===== src/rtl/multicycle_sequencer.sv =====
// multicycle_sequencer: multi-cycle control FSM for a shared single-ALU/single-memory datapath
// Ports:
//   Clk, Rst (sync, active-low)      clock and reset
//   Opcode, Funct                    instruction fields IR[31:26], IR[5:0]
//   MemReady, Zero                   memory handshake, ALU branch condition
//   PCWrite..Link, ALUSrcA/B, ALUOp,
//   PCSource, MemSize                per-cycle datapath controls
//   State                            current state (debug)
//   InstrDone, RetireCount           retire pulse and retired-instruction count
//   IllegalOp, MemErr                sticky error flags
module multicycle_sequencer #(
   parameter int MEM_TIMEOUT = 16,
   parameter int CNT_W       = 32
) (
   input  logic             Clk,
   input  logic             Rst,
   input  logic [5:0]       Opcode,
   input  logic [5:0]       Funct,
   input  logic             MemReady,
   input  logic             Zero,
   output logic             PCWrite,
   output logic             PCWriteCond,
   output logic             IorD,
   output logic             MemRead,
   output logic             MemWrite,
   output logic             IRWrite,
   output logic             MemtoReg,
   output logic             RegDst,
   output logic             RegWrite,
   output logic             Link,
   output logic             ALUSrcA,
   output logic [1:0]       ALUSrcB,
   output logic [5:0]       ALUOp,
   output logic [1:0]       PCSource,
   output logic [1:0]       MemSize,
   output logic [3:0]       State,
   output logic             InstrDone,
   output logic             IllegalOp,
   output logic             MemErr,
   output logic [CNT_W-1:0] RetireCount
);
   typedef enum logic [3:0] {
      FETCH = 4'd0, DECODE = 4'd1, MEMADR = 4'd2, MEMRD = 4'd3, MEMWB = 4'd4,
      MEMWR = 4'd5, EXEC = 4'd6, ALUWB = 4'd7, BRANCH = 4'd8, JUMP = 4'd9,
      JAL = 4'd10, JR = 4'd11, EXECI = 4'd12
   } state_t;
   localparam int TW = $clog2(MEM_TIMEOUT + 1);
   state_t state, next, dec;
   logic [5:0] op;
   logic [TW-1:0] wait_cnt;
   logic mem_state, timeout, retire;
   logic [1:0] msz;
   // Zero only gates the PC write inside the datapath; the sequencer never looks at it.
   logic unused_zero;
   assign unused_zero = Zero;
   assign State = state;
   assign mem_state = state inside {FETCH, MEMRD, MEMWR};
   assign timeout = mem_state && !MemReady && wait_cnt == TW'(MEM_TIMEOUT - 1);
   assign retire = state inside {ALUWB, MEMWB, BRANCH, JUMP, JAL, JR} || (state == MEMWR && MemReady);
   // op[1:0]: 11 = word, 01 = half, 00 = byte for both loads and stores
   assign msz = op[1] ? 2'd0 : (op[0] ? 2'd1 : 2'd2);
   always_comb begin
      case (Opcode)
         6'h00:                             dec = (Funct == 6'h08) ? JR : EXEC;
         6'h08, 6'h0c, 6'h0d, 6'h0e:        dec = EXECI;
         6'h23, 6'h21, 6'h20,
         6'h2b, 6'h29, 6'h28:               dec = MEMADR;
         6'h01, 6'h04, 6'h05, 6'h06, 6'h07: dec = BRANCH;
         6'h02:                             dec = JUMP;
         6'h03:                             dec = JAL;
         default:                           dec = FETCH;
      endcase
   end
   always_comb begin
      case (state)
         FETCH:       next = MemReady ? DECODE : FETCH;
         DECODE:      next = dec;
         EXEC, EXECI: next = ALUWB;
         MEMADR:      next = op[3] ? MEMWR : MEMRD;
         MEMRD:       next = MemReady ? MEMWB : (timeout ? FETCH : MEMRD);
         MEMWR:       next = (MemReady || timeout) ? FETCH : MEMWR;
         default:     next = FETCH;
      endcase
   end
   always_comb begin
      {PCWrite, PCWriteCond, IorD, MemRead, MemWrite, IRWrite, MemtoReg, RegDst,
       RegWrite, Link, ALUSrcA, ALUSrcB, ALUOp, PCSource, MemSize} = '0;
      case (state)
         FETCH: begin
            MemRead = 1'b1;
            ALUSrcB = 2'd1;
            ALUOp   = 6'h08;
            IRWrite = MemReady;
            PCWrite = MemReady;
         end
         DECODE: begin
            ALUSrcB = 2'd3;
            ALUOp   = 6'h08;
         end
         EXEC: ALUSrcA = 1'b1;
         EXECI: begin
            ALUSrcA = 1'b1;
            ALUSrcB = 2'd2;
            ALUOp   = op;
         end
         ALUWB: begin
            RegWrite = 1'b1;
            MemtoReg = 1'b1;
            RegDst   = (op == 6'h00);
         end
         MEMADR: begin
            ALUSrcA = 1'b1;
            ALUSrcB = 2'd2;
            ALUOp   = 6'h08;
         end
         MEMRD: begin
            MemRead = 1'b1;
            IorD    = 1'b1;
            MemSize = msz;
         end
         MEMWB: RegWrite = 1'b1;
         MEMWR: begin
            MemWrite = !timeout;
            IorD     = 1'b1;
            MemSize  = msz;
         end
         BRANCH: begin
            ALUSrcA     = 1'b1;
            ALUOp       = op;
            PCWriteCond = 1'b1;
            PCSource    = 2'd1;
         end
         JUMP: begin
            PCWrite  = 1'b1;
            PCSource = 2'd2;
         end
         JAL: begin
            PCWrite  = 1'b1;
            PCSource = 2'd2;
            RegWrite = 1'b1;
            Link     = 1'b1;
         end
         JR: begin
            PCWrite  = 1'b1;
            PCSource = 2'd3;
         end
         default: ;
      endcase
      // a reset cycle abandons the instruction, so nothing may strobe while Rst is low
      if (!Rst)
         {PCWrite, PCWriteCond, IorD, MemRead, MemWrite, IRWrite, MemtoReg, RegDst,
          RegWrite, Link, ALUSrcA, ALUSrcB, ALUOp, PCSource, MemSize} = '0;
   end
   assign InstrDone = Rst && retire;
   always_ff @(posedge Clk) begin
      if (!Rst) begin
         state       <= FETCH;
         op          <= '0;
         wait_cnt    <= '0;
         RetireCount <= '0;
         IllegalOp   <= 1'b0;
         MemErr      <= 1'b0;
      end else begin
         state <= next;
         if (state == DECODE) op <= Opcode;
         // leaving a memory state always passes through a ready or timeout cycle, clearing the count
         wait_cnt <= (mem_state && !MemReady && !timeout) ? wait_cnt + 1'b1 : '0;
         if (retire) RetireCount <= RetireCount + 1'b1;
         if (state == DECODE && dec == FETCH) IllegalOp <= 1'b1;
         if (timeout) MemErr <= 1'b1;
      end
   end
endmodule


===== config.mk =====
export PLATFORM = ihp-sg13g2
export DESIGN_NAME = multicycle_sequencer
export DESIGN_NICKNAME = d
export VERILOG_FILES = /design/src/rtl/multicycle_sequencer.sv
export SDC_FILE = /design/constraint.sdc
export NUM_CORES = 1
export LEC_CHECK = 0
export ABC_AREA = 1
export BUFFER_PORTS_ARGS = -buffer_cell sg13g2_buf_4
export CORE_MARGIN = 20
export CORE_UTILIZATION = 58
export CTS_CLUSTER_DIAMETER = 100
export DETAILED_ROUTE_END_ITERATION = 10
export PLACE_DENSITY_LB_ADDON = 0.15
export SLEW_MARGIN = 20
export SYNTH_ARGS = -nofsm -noshare
export SYNTH_HDL_FRONTEND = slang
export SYNTH_SLANG_ARGS = --single-unit
export TNS_END_PERCENT = 1

===== constraint.sdc =====
create_clock -name Clk -period 3.5 [get_ports Clk]
set_input_delay 0.525 -clock Clk [delete_from_list [all_inputs] [get_ports Clk]]
set_output_delay 0.525 -clock Clk [all_outputs]
set_load 0.02 [all_outputs]

===== ihp-sg13g2_excerpts/config.mk =====
# Excerpt of ihp-sg13g2/config.mk
# The design's config.mk overrides what is set with ?=.
export DONT_USE_CELLS += \
sg13g2_lgcp_1 \
sg13g2_sighold \
sg13g2_slgcp_1 \
sg13g2_dfrbp_2
export CORE_MARGIN ?= 17.5
export PLACE_DENSITY ?= 0.65
export MIN_ROUTING_LAYER    ?= Metal2
export MAX_ROUTING_LAYER    ?= Metal5

===== ihp-sg13g2_excerpts/tech.lef =====
# Excerpt of ihp-sg13g2/lef/sg13g2_tech.lef
LAYER Metal2
  TYPE ROUTING ;
  DIRECTION VERTICAL ;
  PITCH 0.48 ;
  WIDTH 0.20 ;
END Metal2
LAYER Metal3
  TYPE ROUTING ;
  DIRECTION HORIZONTAL ;
  PITCH 0.42 ;
  WIDTH 0.20 ;
END Metal3
LAYER Metal4
  TYPE ROUTING ;
  DIRECTION VERTICAL ;
  PITCH 0.48 ;
  WIDTH 0.20 ;
END Metal4
LAYER Metal5
  TYPE ROUTING ;
  DIRECTION HORIZONTAL ;
  PITCH 0.42 ;
  WIDTH 0.20 ;
END Metal5
# Excerpt of ihp-sg13g2/lef/sg13g2_stdcell.lef
SITE CoreSite
  CLASS CORE ;
  SIZE 0.48 BY 3.78 ;
END CoreSite

===== ihp-sg13g2_excerpts/setRC.tcl =====
# Excerpt of ihp-sg13g2/setRC.tcl
# Resistance in kohm and capacitance in pF, per um of wire. Final timing uses extracted values instead.
set_layer_rc -layer Metal2 -resistance 2.53519E-03 -capacitance 1.69121E-04
set_layer_rc -layer Metal3 -resistance 1.54329E-03 -capacitance 1.82832E-04
set_layer_rc -layer Metal4 -resistance 6.31424E-04 -capacitance 1.66454E-04
set_layer_rc -layer Metal5 -resistance 6.84051E-04 -capacitance 8.57431E-05
set_wire_rc -signal -resistance 2.07259E-03 -capacitance 1.73072E-04
set_wire_rc -clock -resistance 2.48603E-03 -capacitance 1.44812E-04

===== ihp-sg13g2_excerpts/cells.lib =====
/* Excerpt of the cell library that the flow read, with its values unchanged. Cells: for some kinds
   of gate, the type with the most instances after synthesis of the first run. It also covers part
   of the worst setup path after layout of the first run. Some of that path's arcs have their delay
   table, in full. Where several tables fit an arc's edges, the slowest sets its delay; tables that
   set no delay on this path are left out. Other cells, attributes and tables are omitted. */
/* ihp-sg13g2/lib/sg13g2_stdcell_typ_1p20V_25C.lib */
library (sg13g2_stdcell_typ_1p20V_25C) {
  delay_model : table_lookup;
  capacitive_load_unit (1,pf);
  leakage_power_unit : "1pW";
  time_unit : "1ns";
  voltage_unit : "1V";
  nom_temperature : 25;
  nom_voltage : 1.2;
  operating_conditions (sg13g2_stdcell_typ_1p20V_25C) {
    process : 1;
    temperature : 25;
    voltage : 1.2;
  }
  lu_table_template (TIMING_DELAY_7x7ds1) {
    variable_1 : input_net_transition;
    variable_2 : total_output_net_capacitance;
  }
  cell (sg13g2_a21oi_1) {
    area : 9.072;
    cell_leakage_power : 114.477;
    pin (Y) {
      direction : "output";
      function : "!((A1*A2)+B1)";
      max_capacitance : 0.3;
    }
    pin (A1) {
      direction : "input";
      capacitance : 0.00301392;
    }
    pin (A2) {
      direction : "input";
      capacitance : 0.00304949;
    }
    pin (B1) {
      direction : "input";
      capacitance : 0.00287829;
    }
  }
  cell (sg13g2_dfrbpq_1) {
    area : 48.9888;
    cell_leakage_power : 510.516;
    pin (Q) {
      direction : "output";
      function : "IQ";
      max_capacitance : 0.3;
    }
    pin (CLK) {
      direction : "input";
      capacitance : 0.00276968;
    }
    pin (D) {
      direction : "input";
      capacitance : 0.00141962;
    }
    pin (RESET_B) {
      direction : "input";
      capacitance : 0.00508666;
    }
    ff (IQ,IQN) {
      clear : "RESET_B'";
      clocked_on : "CLK";
      next_state : "D";
    }
  }
  cell (sg13g2_inv_1) {
    area : 5.4432;
    cell_leakage_power : 63.0032;
    pin (Y) {
      direction : "output";
      function : "!(A)";
      max_capacitance : 0.3;
      timing () {
        related_pin : "A";
        timing_sense : negative_unate;
        timing_type : combinational;
        cell_fall (TIMING_DELAY_7x7ds1) {
          index_1 ("0.0186, 0.0966, 0.174, 0.3294, 0.6408, 1.263, 2.5074");
          index_2 ("0.001, 0.0234, 0.039, 0.0648, 0.108, 0.18, 0.3");
          values ( \
            "0.0198838, 0.0721482, 0.106608, 0.163526, 0.258838, 0.417664, 0.68239", \
            "0.0396842, 0.11785, 0.155482, 0.21366, 0.309006, 0.467732, 0.732414", \
            "0.0504068, 0.151895, 0.196172, 0.259858, 0.357974, 0.517016, 0.781368", \
            "0.0639681, 0.20284, 0.259958, 0.33725, 0.447722, 0.613551, 0.87889", \
            "0.0825663, 0.278092, 0.355484, 0.457674, 0.59548, 0.788178, 1.07181", \
            "0.10692, 0.382434, 0.493138, 0.633677, 0.820791, 1.06594, 1.40599", \
            "0.138582, 0.518518, 0.678865, 0.883179, 1.1421, 1.4823, 1.92415" \
          );
        }
      }
    }
    pin (A) {
      direction : "input";
      capacitance : 0.00286745;
    }
  }
  cell (sg13g2_nand2_1) {
    area : 7.2576;
    cell_leakage_power : 81.2456;
    pin (Y) {
      direction : "output";
      function : "!(A*B)";
      max_capacitance : 0.3;
    }
    pin (A) {
      direction : "input";
      capacitance : 0.00288593;
    }
    pin (B) {
      direction : "input";
      capacitance : 0.00297812;
    }
  }
  cell (sg13g2_nor2_1) {
    area : 7.2576;
    cell_leakage_power : 82.9235;
    pin (Y) {
      direction : "output";
      function : "!(A+B)";
      max_capacitance : 0.3;
      timing () {
        related_pin : "B";
        timing_sense : negative_unate;
        timing_type : combinational;
        cell_rise (TIMING_DELAY_7x7ds1) {
          index_1 ("0.0186, 0.0966, 0.174, 0.3294, 0.6408, 1.263, 2.5074");
          index_2 ("0.001, 0.0234, 0.039, 0.0648, 0.108, 0.18, 0.3");
          values ( \
            "0.0354437, 0.167884, 0.257977, 0.406183, 0.654438, 1.06774, 1.75696", \
            "0.0583183, 0.203188, 0.293381, 0.442158, 0.690831, 1.10461, 1.79402", \
            "0.0706742, 0.236449, 0.327929, 0.476635, 0.725244, 1.14, 1.82824", \
            "0.0875366, 0.294866, 0.395804, 0.54924, 0.798443, 1.21217, 1.90141", \
            "0.110238, 0.382659, 0.507416, 0.682432, 0.944948, 1.36212, 2.05097", \
            "0.139966, 0.503209, 0.664244, 0.885028, 1.19355, 1.64636, 2.34522", \
            "0.178398, 0.659607, 0.878351, 1.16965, 1.5666, 2.11326, 2.89652" \
          );
        }
      }
    }
    pin (A) {
      direction : "input";
      capacitance : 0.00304068;
    }
    pin (B) {
      direction : "input";
      capacitance : 0.00291906;
    }
  }
  cell (sg13g2_o21ai_1) {
    area : 9.072;
    pin (Y) {
      direction : "output";
      function : "!((A1+A2)*B1)";
      max_capacitance : 0.3;
      timing () {
        related_pin : "B1";
        timing_sense : negative_unate;
        timing_type : combinational;
        when : "(!A1 * A2)";
        cell_rise (TIMING_DELAY_7x7ds1) {
          index_1 ("0.0186, 0.0966, 0.174, 0.3294, 0.6408, 1.263, 2.5074");
          index_2 ("0.001, 0.0234, 0.039, 0.0648, 0.108, 0.18, 0.3");
          values ( \
            "0.0262113, 0.103863, 0.156151, 0.242507, 0.386914, 0.627693, 1.0289", \
            "0.049992, 0.147256, 0.200681, 0.287231, 0.43188, 0.672791, 1.0747", \
            "0.0625123, 0.18345, 0.241251, 0.329751, 0.474512, 0.715363, 1.11694", \
            "0.0802571, 0.241576, 0.311932, 0.411152, 0.56194, 0.803997, 1.20556", \
            "0.103777, 0.328262, 0.421662, 0.547293, 0.722422, 0.979961, 1.38616", \
            "0.13537, 0.446501, 0.576663, 0.744918, 0.972709, 1.28196, 1.72688", \
            "0.176977, 0.604649, 0.788552, 1.02673, 1.33513, 1.7471, 2.29607" \
          );
        }
      }
    }
    pin (A1) {
      direction : "input";
      capacitance : 0.00337155;
    }
    pin (A2) {
      direction : "input";
      capacitance : 0.0033406;
    }
    pin (B1) {
      direction : "input";
      capacitance : 0.00320963;
    }
  }
}

==> Use of the excerpt's cells after synthesis of the first run <==
{ "synth_cells_by_type": {"columns": ["cell_type", "n", "total_area_um2"], "rows": [
  ["nor2_1", 68, 493.5],
  ["inv_1", 57, 310.3],
  ["dfrbpq_1", 49, 2400.5],
  ["nand2_1", 47, 341.1],
  ["a21oi_1", 28, 254.0],
  ["o21ai_1", 17, 154.2],
  ["other types (24)", 101, 1003.4],
  ["all cells", 367, 4956.9]
]} }

==> Cell delays on the worst setup path of the routed design of the first run <==
Extracted parasitics: loads include the wires, and delays are computed at the effective capacitance, not at the whole load.
{ "layout_launch": {"path_kind": "reg-to-output", "launch_clk_at_ns": 0.2226} }
{ "layout_path_arcs": {"columns": ["cell_type", "pins", "edges", "wire_delay_in_ns", "in_slew_ns", "fanout", "output_load_pF", "arc_delay_ns"], "rows": [
  ["dfrbpq_1", "CLK to Q", "rise to fall", 0.0000, 0.0466, 7, 0.0325, 0.2426],
  ["nor2_1", "B to Y", "fall to rise", 0.0002, 0.1050, 4, 0.0184, 0.1740],
  ["inv_1", "A to Y", "rise to fall", 0.0002, 0.1733, 5, 0.0206, 0.1388],
  ["nor2_1", "B to Y", "fall to rise", 0.0003, 0.1098, 3, 0.0132, 0.1413],
  ["nor2_1", "A to Y", "rise to fall", 0.0001, 0.1338, 3, 0.0134, 0.1038],
  ["o21ai_1", "B1 to Y", "fall to rise", 0.0001, 0.0720, 1, 0.0040, 0.0548],
  ["nand2_1", "A to Y", "rise to fall", 0.0000, 0.0825, 2, 0.0078, 0.0817],
  ["nor2_1", "B to Y", "fall to rise", 0.0001, 0.0638, 3, 0.0169, 0.1477],
  ["nor3_1", "C to Y", "rise to fall", 0.0001, 0.1565, 1, 0.0042, 0.0695],
  ["buf_4", "A to X", "fall to fall", 0.0000, 0.0518, 1, 0.0260, 0.0956]
]} }
{ "layout_capture": {"arrival_time_ns": 1.4739, "required_ns": 2.9750, "path_slack_ns": 1.5011} }

==> out/metrics.cfg, run 1 <==
[sta]
period_share=0.571
tns_ps=0
finClkSkew_ps=5.21
rsz0062_at_grt=false
max_slew_margin=0.873
period_needed_ps=2000
worstMarginPinSlew_ps=319
drv_fanout=0
drv_slew=0
fmax_mhz=500
hold_viol_final=0
final-setup-viol-count=0

[clocking]
cts_buffer_depth=2
post-cts-setup-buffers=0
postCtsResizedCells=0
h-tree-depth=3
cts_buffers=9
hold_buffers=0
cts_tree=built
clk_pin_slew_ps=50
clock_sinks=49
cts-root-buf=buf_4
insertion_delay_ps=230

[yosys]
syn-mean-instance-area_um2=13.5
yosysTopAreaCellShare=0.484
synthTopCellsByArea=dfrbpq_1 (48%), nor2_1 (10%), nand2_1 (6.9%), inv_1 (6.3%), nor3_1 (6.2%)
yosysSeqAreaShare=0.484
ys_types=30
synthSimpleGateAreaFrac=0.335
muxShareOfSynthArea=0
yosysWarnings=1
syn_area_um2=4960
synth_cells=367
synth_compound_area_frac=0.0908
yosysTopAreaCell=dfrbpq_1
synth_comb_area_leader=simple AND/OR/NAND/NOR gates
ys_ff_latch=49
synth_xor_area_frac=0.00878

[finish]
fin_nets=519
multi_input_area_um2=2160
fin_util=0.821
drive_gt1_frac=0.193
syn2layout_area_growth_pct=32.7
fin_area_um2=6580
antenna_cells=0
n_fill_cell=339
seqCellArea_um2=2400

[route]
num_vias=2662
viasPerCell=5.24
wl_metal4_um=377
top_layer=Metal4
antenna_left=0
first_pass_iters=4
drt_iter0_markers=161
drcViolationCount=0
wl_metal3_mm=4.11
drt_wl_total_mm=10.3
wl_per_cell_um=20.3
wl_metal2_mm=5.81

[global_routing]
grt_pass1_vias=2593
grt_max_degree=9
grt_pass1_wl_mm=16.1
antenna_found_initial=0
grtUsageTotal=0.0814
gr-total-overflow=0

[die]
fp.dieH_um=132
die-area_um2=17500
start_util=0.619
tap_cells=0
io_pins=78
dieWidth_um=132
num_rows=23
core_um2=8010

[run]
cap_violations=0

[pwr]
p_leak_nw=131
power.density_nw_per_um2=162
ir_worst_vdd_v=0.00123

[setup_path]
end_kind=primary output
crit_required_ps=2970
arrival_ps=1470
startpoint_type=flop
worstRegToRegCells=10
critPathKind=reg -> out
path_max_fanout=7

[place]
placed_area_um2=6410
port_buffers=76
dp_hpwl_mm=8.58
gp_congestion=0.510

[worst_hold_path]
holdPathStages=1
min_path_type=reg -> reg

[status]
status=complete, no violations

==> layout make-up <==
type / instances / area share
sequential: 49 / 0.365
multi-input combinational: 250 / 0.328
timing repair buffer: 85 / 0.178
tie: 49 / 0.0541
inverter: 59 / 0.0499
clock buffer: 9 / 0.0199
clock inverter: 7 / 0.00579
==> cell usage after synthesis <==
cell type and n:
nand3b_1 1, a21o_1 1, a21oi_1 28, tiehi 1, nor4_1 5, and3_1 2
nand3_1 11, buf_4 1, a221oi_1 2, nor2b_1 8, dfrbpq_1 49, inv_4 1
o21ai_1 17, nand2_2 4, nor2b_2 1, nor2_1 68, buf_1 7, or2_1 1
and2_1 1, nand2b_1 5, nand4_1 5, nand2_1 47, nor3_1 34, xor2_1 1
xnor2_1 2, nor3_2 2, nand2b_2 1, nor2_2 3, inv_2 1, inv_1 57
==> layout by cell type (no fill, tap or decap), types with 5 or more instances in the layout <==
cell	Yosys	final
buf_4	1	85
o21ai_1	17	17
nor3_1	34	34
nand2_1	47	47
a21oi_1	28	28
nand3_1	11	11
buf_1	7	9
nor2_1	68	68
nor2b_1	8	8
nand2b_1	5	5
nor4_1	5	5
dfrbpq_1	49	49
tiehi	1	49
nand4_1	5	5
inv_1	57	64
==> critical path: stages (launching register included) <==
cell and delay (ps):
dfrbpq_1 240, nor2_1 170, inv_1 140, nor2_1 140, nor2_1 100, o21ai_1 50, nand2_1 80, nor2_1 150
nor3_1 70, buf_4 100
==> routing by layer <==
metal   GRT usage  up-vias
Metal5          0        -
Metal1          -     1443
Metal4          0        0
Metal2      0.225     1145
Metal3      0.115       74
==> cell families (layout without fill, tap and decap cells) <==
family,count (synthesis),after routing
buffers and inverters,67,160
xor gates and xnor gates,3,3
DFF,49,49
AOI/OAI and AO/OA,48,48
other,1,49
and+or+nand+nor,199,199
==> stage by stage <==
stage               setup slack, ps  hold WS (ps)  std cells  total power, mW
floorplan                      1520           245        415            0.821
global route                   1360           290        508             1.10
finish                         1500           269        508             1.07
detailed placement             1510           259        492            0.852
global placement               1580           255        492            0.850
CTS                            1510           275        508             1.07
==> path summary, 6_finish.rpt <==
kind                           to         from  slack (ps)
setup / recovery         MemWrite     State[3]        1500
hold / removal        wait_cnt[0]  wait_cnt[0]         270
setup reg to reg  RetireCount[29]     State[1]        1720
hold reg to reg       wait_cnt[0]  wait_cnt[0]         270
==> flip-flops by register name, indices dropped and copies added (netlist names) <==
name	flops
IllegalOp	1
MemErr	1
RetireCount	32
State	4
op	6
wait_cnt	5
==> where the power goes <==
| group | internal, mW | switching, mW |
|---|---|---|
| Clock | 0.101 | 0.124 |
| Combinational | 0.0280 | 0.0438 |
| Sequential | 0.766 | 0.00425 |
| Total | 0.895 | 0.172 |
No activity file was read; power rests on OpenSTA's default activity.
==> inputs of run 2 (changes only) <==
--- a/config.mk
+++ b/config.mk
@@ -8,7 +8,7 @@
 export ABC_AREA = 1
 export BUFFER_PORTS_ARGS = -buffer_cell sg13g2_buf_4
 export CORE_MARGIN = 20
-export CORE_UTILIZATION = 58
+export CORE_UTILIZATION = 54
 export CTS_CLUSTER_DIAMETER = 100
 export DETAILED_ROUTE_END_ITERATION = 10
 export PLACE_DENSITY_LB_ADDON = 0.15
==> constraint.sdc (replaced) <==
create_clock -name Clk -period 1.95 [get_ports Clk]
set_input_delay 0.2925 -clock Clk [delete_from_list [all_inputs] [get_ports Clk]]
set_output_delay 0.2925 -clock Clk [all_outputs]
set_load 0.02 [all_outputs]
==> out/metrics.cfg, run 2 (synthesis results as in run 1) <==
[place]
port_buffers=76
gp_congestion=0.501
placed_area_um2=6420
dp_hpwl_mm=8.76

[route]
num_vias=2667
wl_metal3_mm=4.13
wl_per_cell_um=20.6
first_pass_iters=4
drt_wl_total_mm=10.5
wl_metal2_mm=6.09
viasPerCell=5.24
wl_metal4_um=247
drt_iter0_markers=186
antenna_left=0
drcViolationCount=0

[sta]
drv_fanout=0
hold_viol_final=0
max_slew_margin=0.836
fmax_mhz=569
period_needed_ps=1760
final-setup-viol-count=0
worstMarginPinSlew_ps=412
period_share=0.901
rsz0062_at_grt=false
drv_slew=0
tns_ps=0
finClkSkew_ps=6.10

[pwr]
clockPowerShare=0.213
netSwitchingPower_uw=313
p_leak_nw=170
power.density_nw_per_um2=291
power.total_mw=1.92
power_frac_seq=0.720
sw_frac_of_total=0.163
share_comb_of_total_power=0.067
ir_worst_vdd_v=0.00368
p_int_mw=1.61

[finish]
final_common_cell=buf_4
fin_area_um2=6590
largest_register_ffs=32
syn2layout_area_growth_pct=32.9
top_register=RetireCount
fin_util=0.760
drive_gt1_frac=0.194
final_cell_mix=buf_4 (85), nor2_1 (67), inv_1 (64)
reg_top3=RetireCount (32), op (6), wait_cnt (5)
fin_nets=520
antenna_cells=0

[clocking]
clk_pin_slew_ps=50
cts_buffers=9
cts_buffer_depth=2
clock_sinks=49
h-tree-depth=3
cts-root-buf=buf_4
hold_buffers=0
cts_tree=built
insertion_delay_ps=230

[die]
fp.dieH_um=136
tap_cells=0
start_util=0.572
num_rows=24
dieWidth_um=136
die-area_um2=18400
io_pins=78
core_um2=8670

[setup_path]
crit_required_ps=2070
arrival_ps=1880
reg2reg_setup_slack_ps=190
critPathKind=reg -> reg
r2r-start=State[2]
worstRegToRegCells=14
startpoint_type=flop
end_kind=flop
reg2reg_to=RetireCount[12]
path_max_fanout=7

[worst_hold_path]
hold_end=op[2]
hold_path.startpoint=Opcode[2]
min_path_type=in -> reg
holdPathStages=3

[status]
status=complete, no violations

[global_routing]
gr-total-overflow=0
grt_pass1_wl_mm=16.7
grtUsageTotal=0.0813
grt_pass1_vias=2721
grt_max_degree=9
antenna_found_initial=0

[run]
cap_violations=0

[run 2: changes by cell type in the layout (fill, tap and decap cells not counted)]
cell | previous run | this run
buf_1 | 9 | 10
nor2_2 | 3 | 4
nor2_1 | 68 | 67
[run 2: what timing repair did]
| item | CTS | global route |
|---|---|---|
| gates resized for setup | 0 | 1 |
| setup buffers | 0 | 0 |
| setup endpoints to repair | 0 | 1 |
[run 2: routing by layer]
metal / global-route usage / share of wire / vias up
Metal5: 0 / 0 / -
Metal4: 0 / 0.024 / 0
Metal3: 0.117 / 0.39 / 52
Metal2: 0.221 / 0.58 / 1175
Metal1: - / - / 1440
[run 2: worst max-delay path, stage by stage (launching register included)]
cell and delay [ps]:
dfrbpq_1 250, inv_4 50, nor2_2 100, nand3_1 100, nand3_1 160, inv_2 70
nor2b_1 110, nand2_1 100, inv_1 80, nand2_1 90, nor2_2 110, nand2_2 110
nor3_1 170, nand2_1 80, nor2b_1 80
[run 2: how the worst max path moves through the flow]
stage               startpoint  slack, ps  cells after the start         endpoint
finish                State[2]        190                     14  RetireCount[12]
global route          State[1]          3                     13  RetireCount[20]
CTS                   State[3]        160                      9         MemWrite
detailed placement    State[1]        240                     13  RetireCount[12]
global placement      State[1]        310                     13  RetireCount[12]
floorplan             State[1]        410                     11  RetireCount[29]
[run 2: metrics by stage]
step / std cells / hold WS [ps] / setup WS, ps
after floorplan: 415 / 245 / 405
after global placement: 493 / 259 / 311
after detailed placement: 493 / 272 / 235
after CTS: 509 / 264 / 160
after global routing: 509 / 268 / 3.39
final: 509 / 274 / 193
[run 2: power by group through the flow]
stage / Sequential (mW) / Clock, mW / Combinational [mW]
CTS: 1.38 / 0.421 / 0.127
global placement: 1.40 / 0 / 0.123
floorplan: 1.40 / 0 / 0.0711
detailed placement: 1.40 / 0 / 0.126
finish: 1.38 / 0.408 / 0.129
global route: 1.38 / 0.465 / 0.143
[run 2: final cells by class]
type                            count  area, µm²
Tie cell                           49        356
Fill cell                         404       2080
Sequential cell                    49       2400
Clock inverter                      7       38.1
Timing Repair Buffer               86       1180
Clock buffer                        9        131
Multi-Input combinational cell    250       2160
Inverter                           59        328
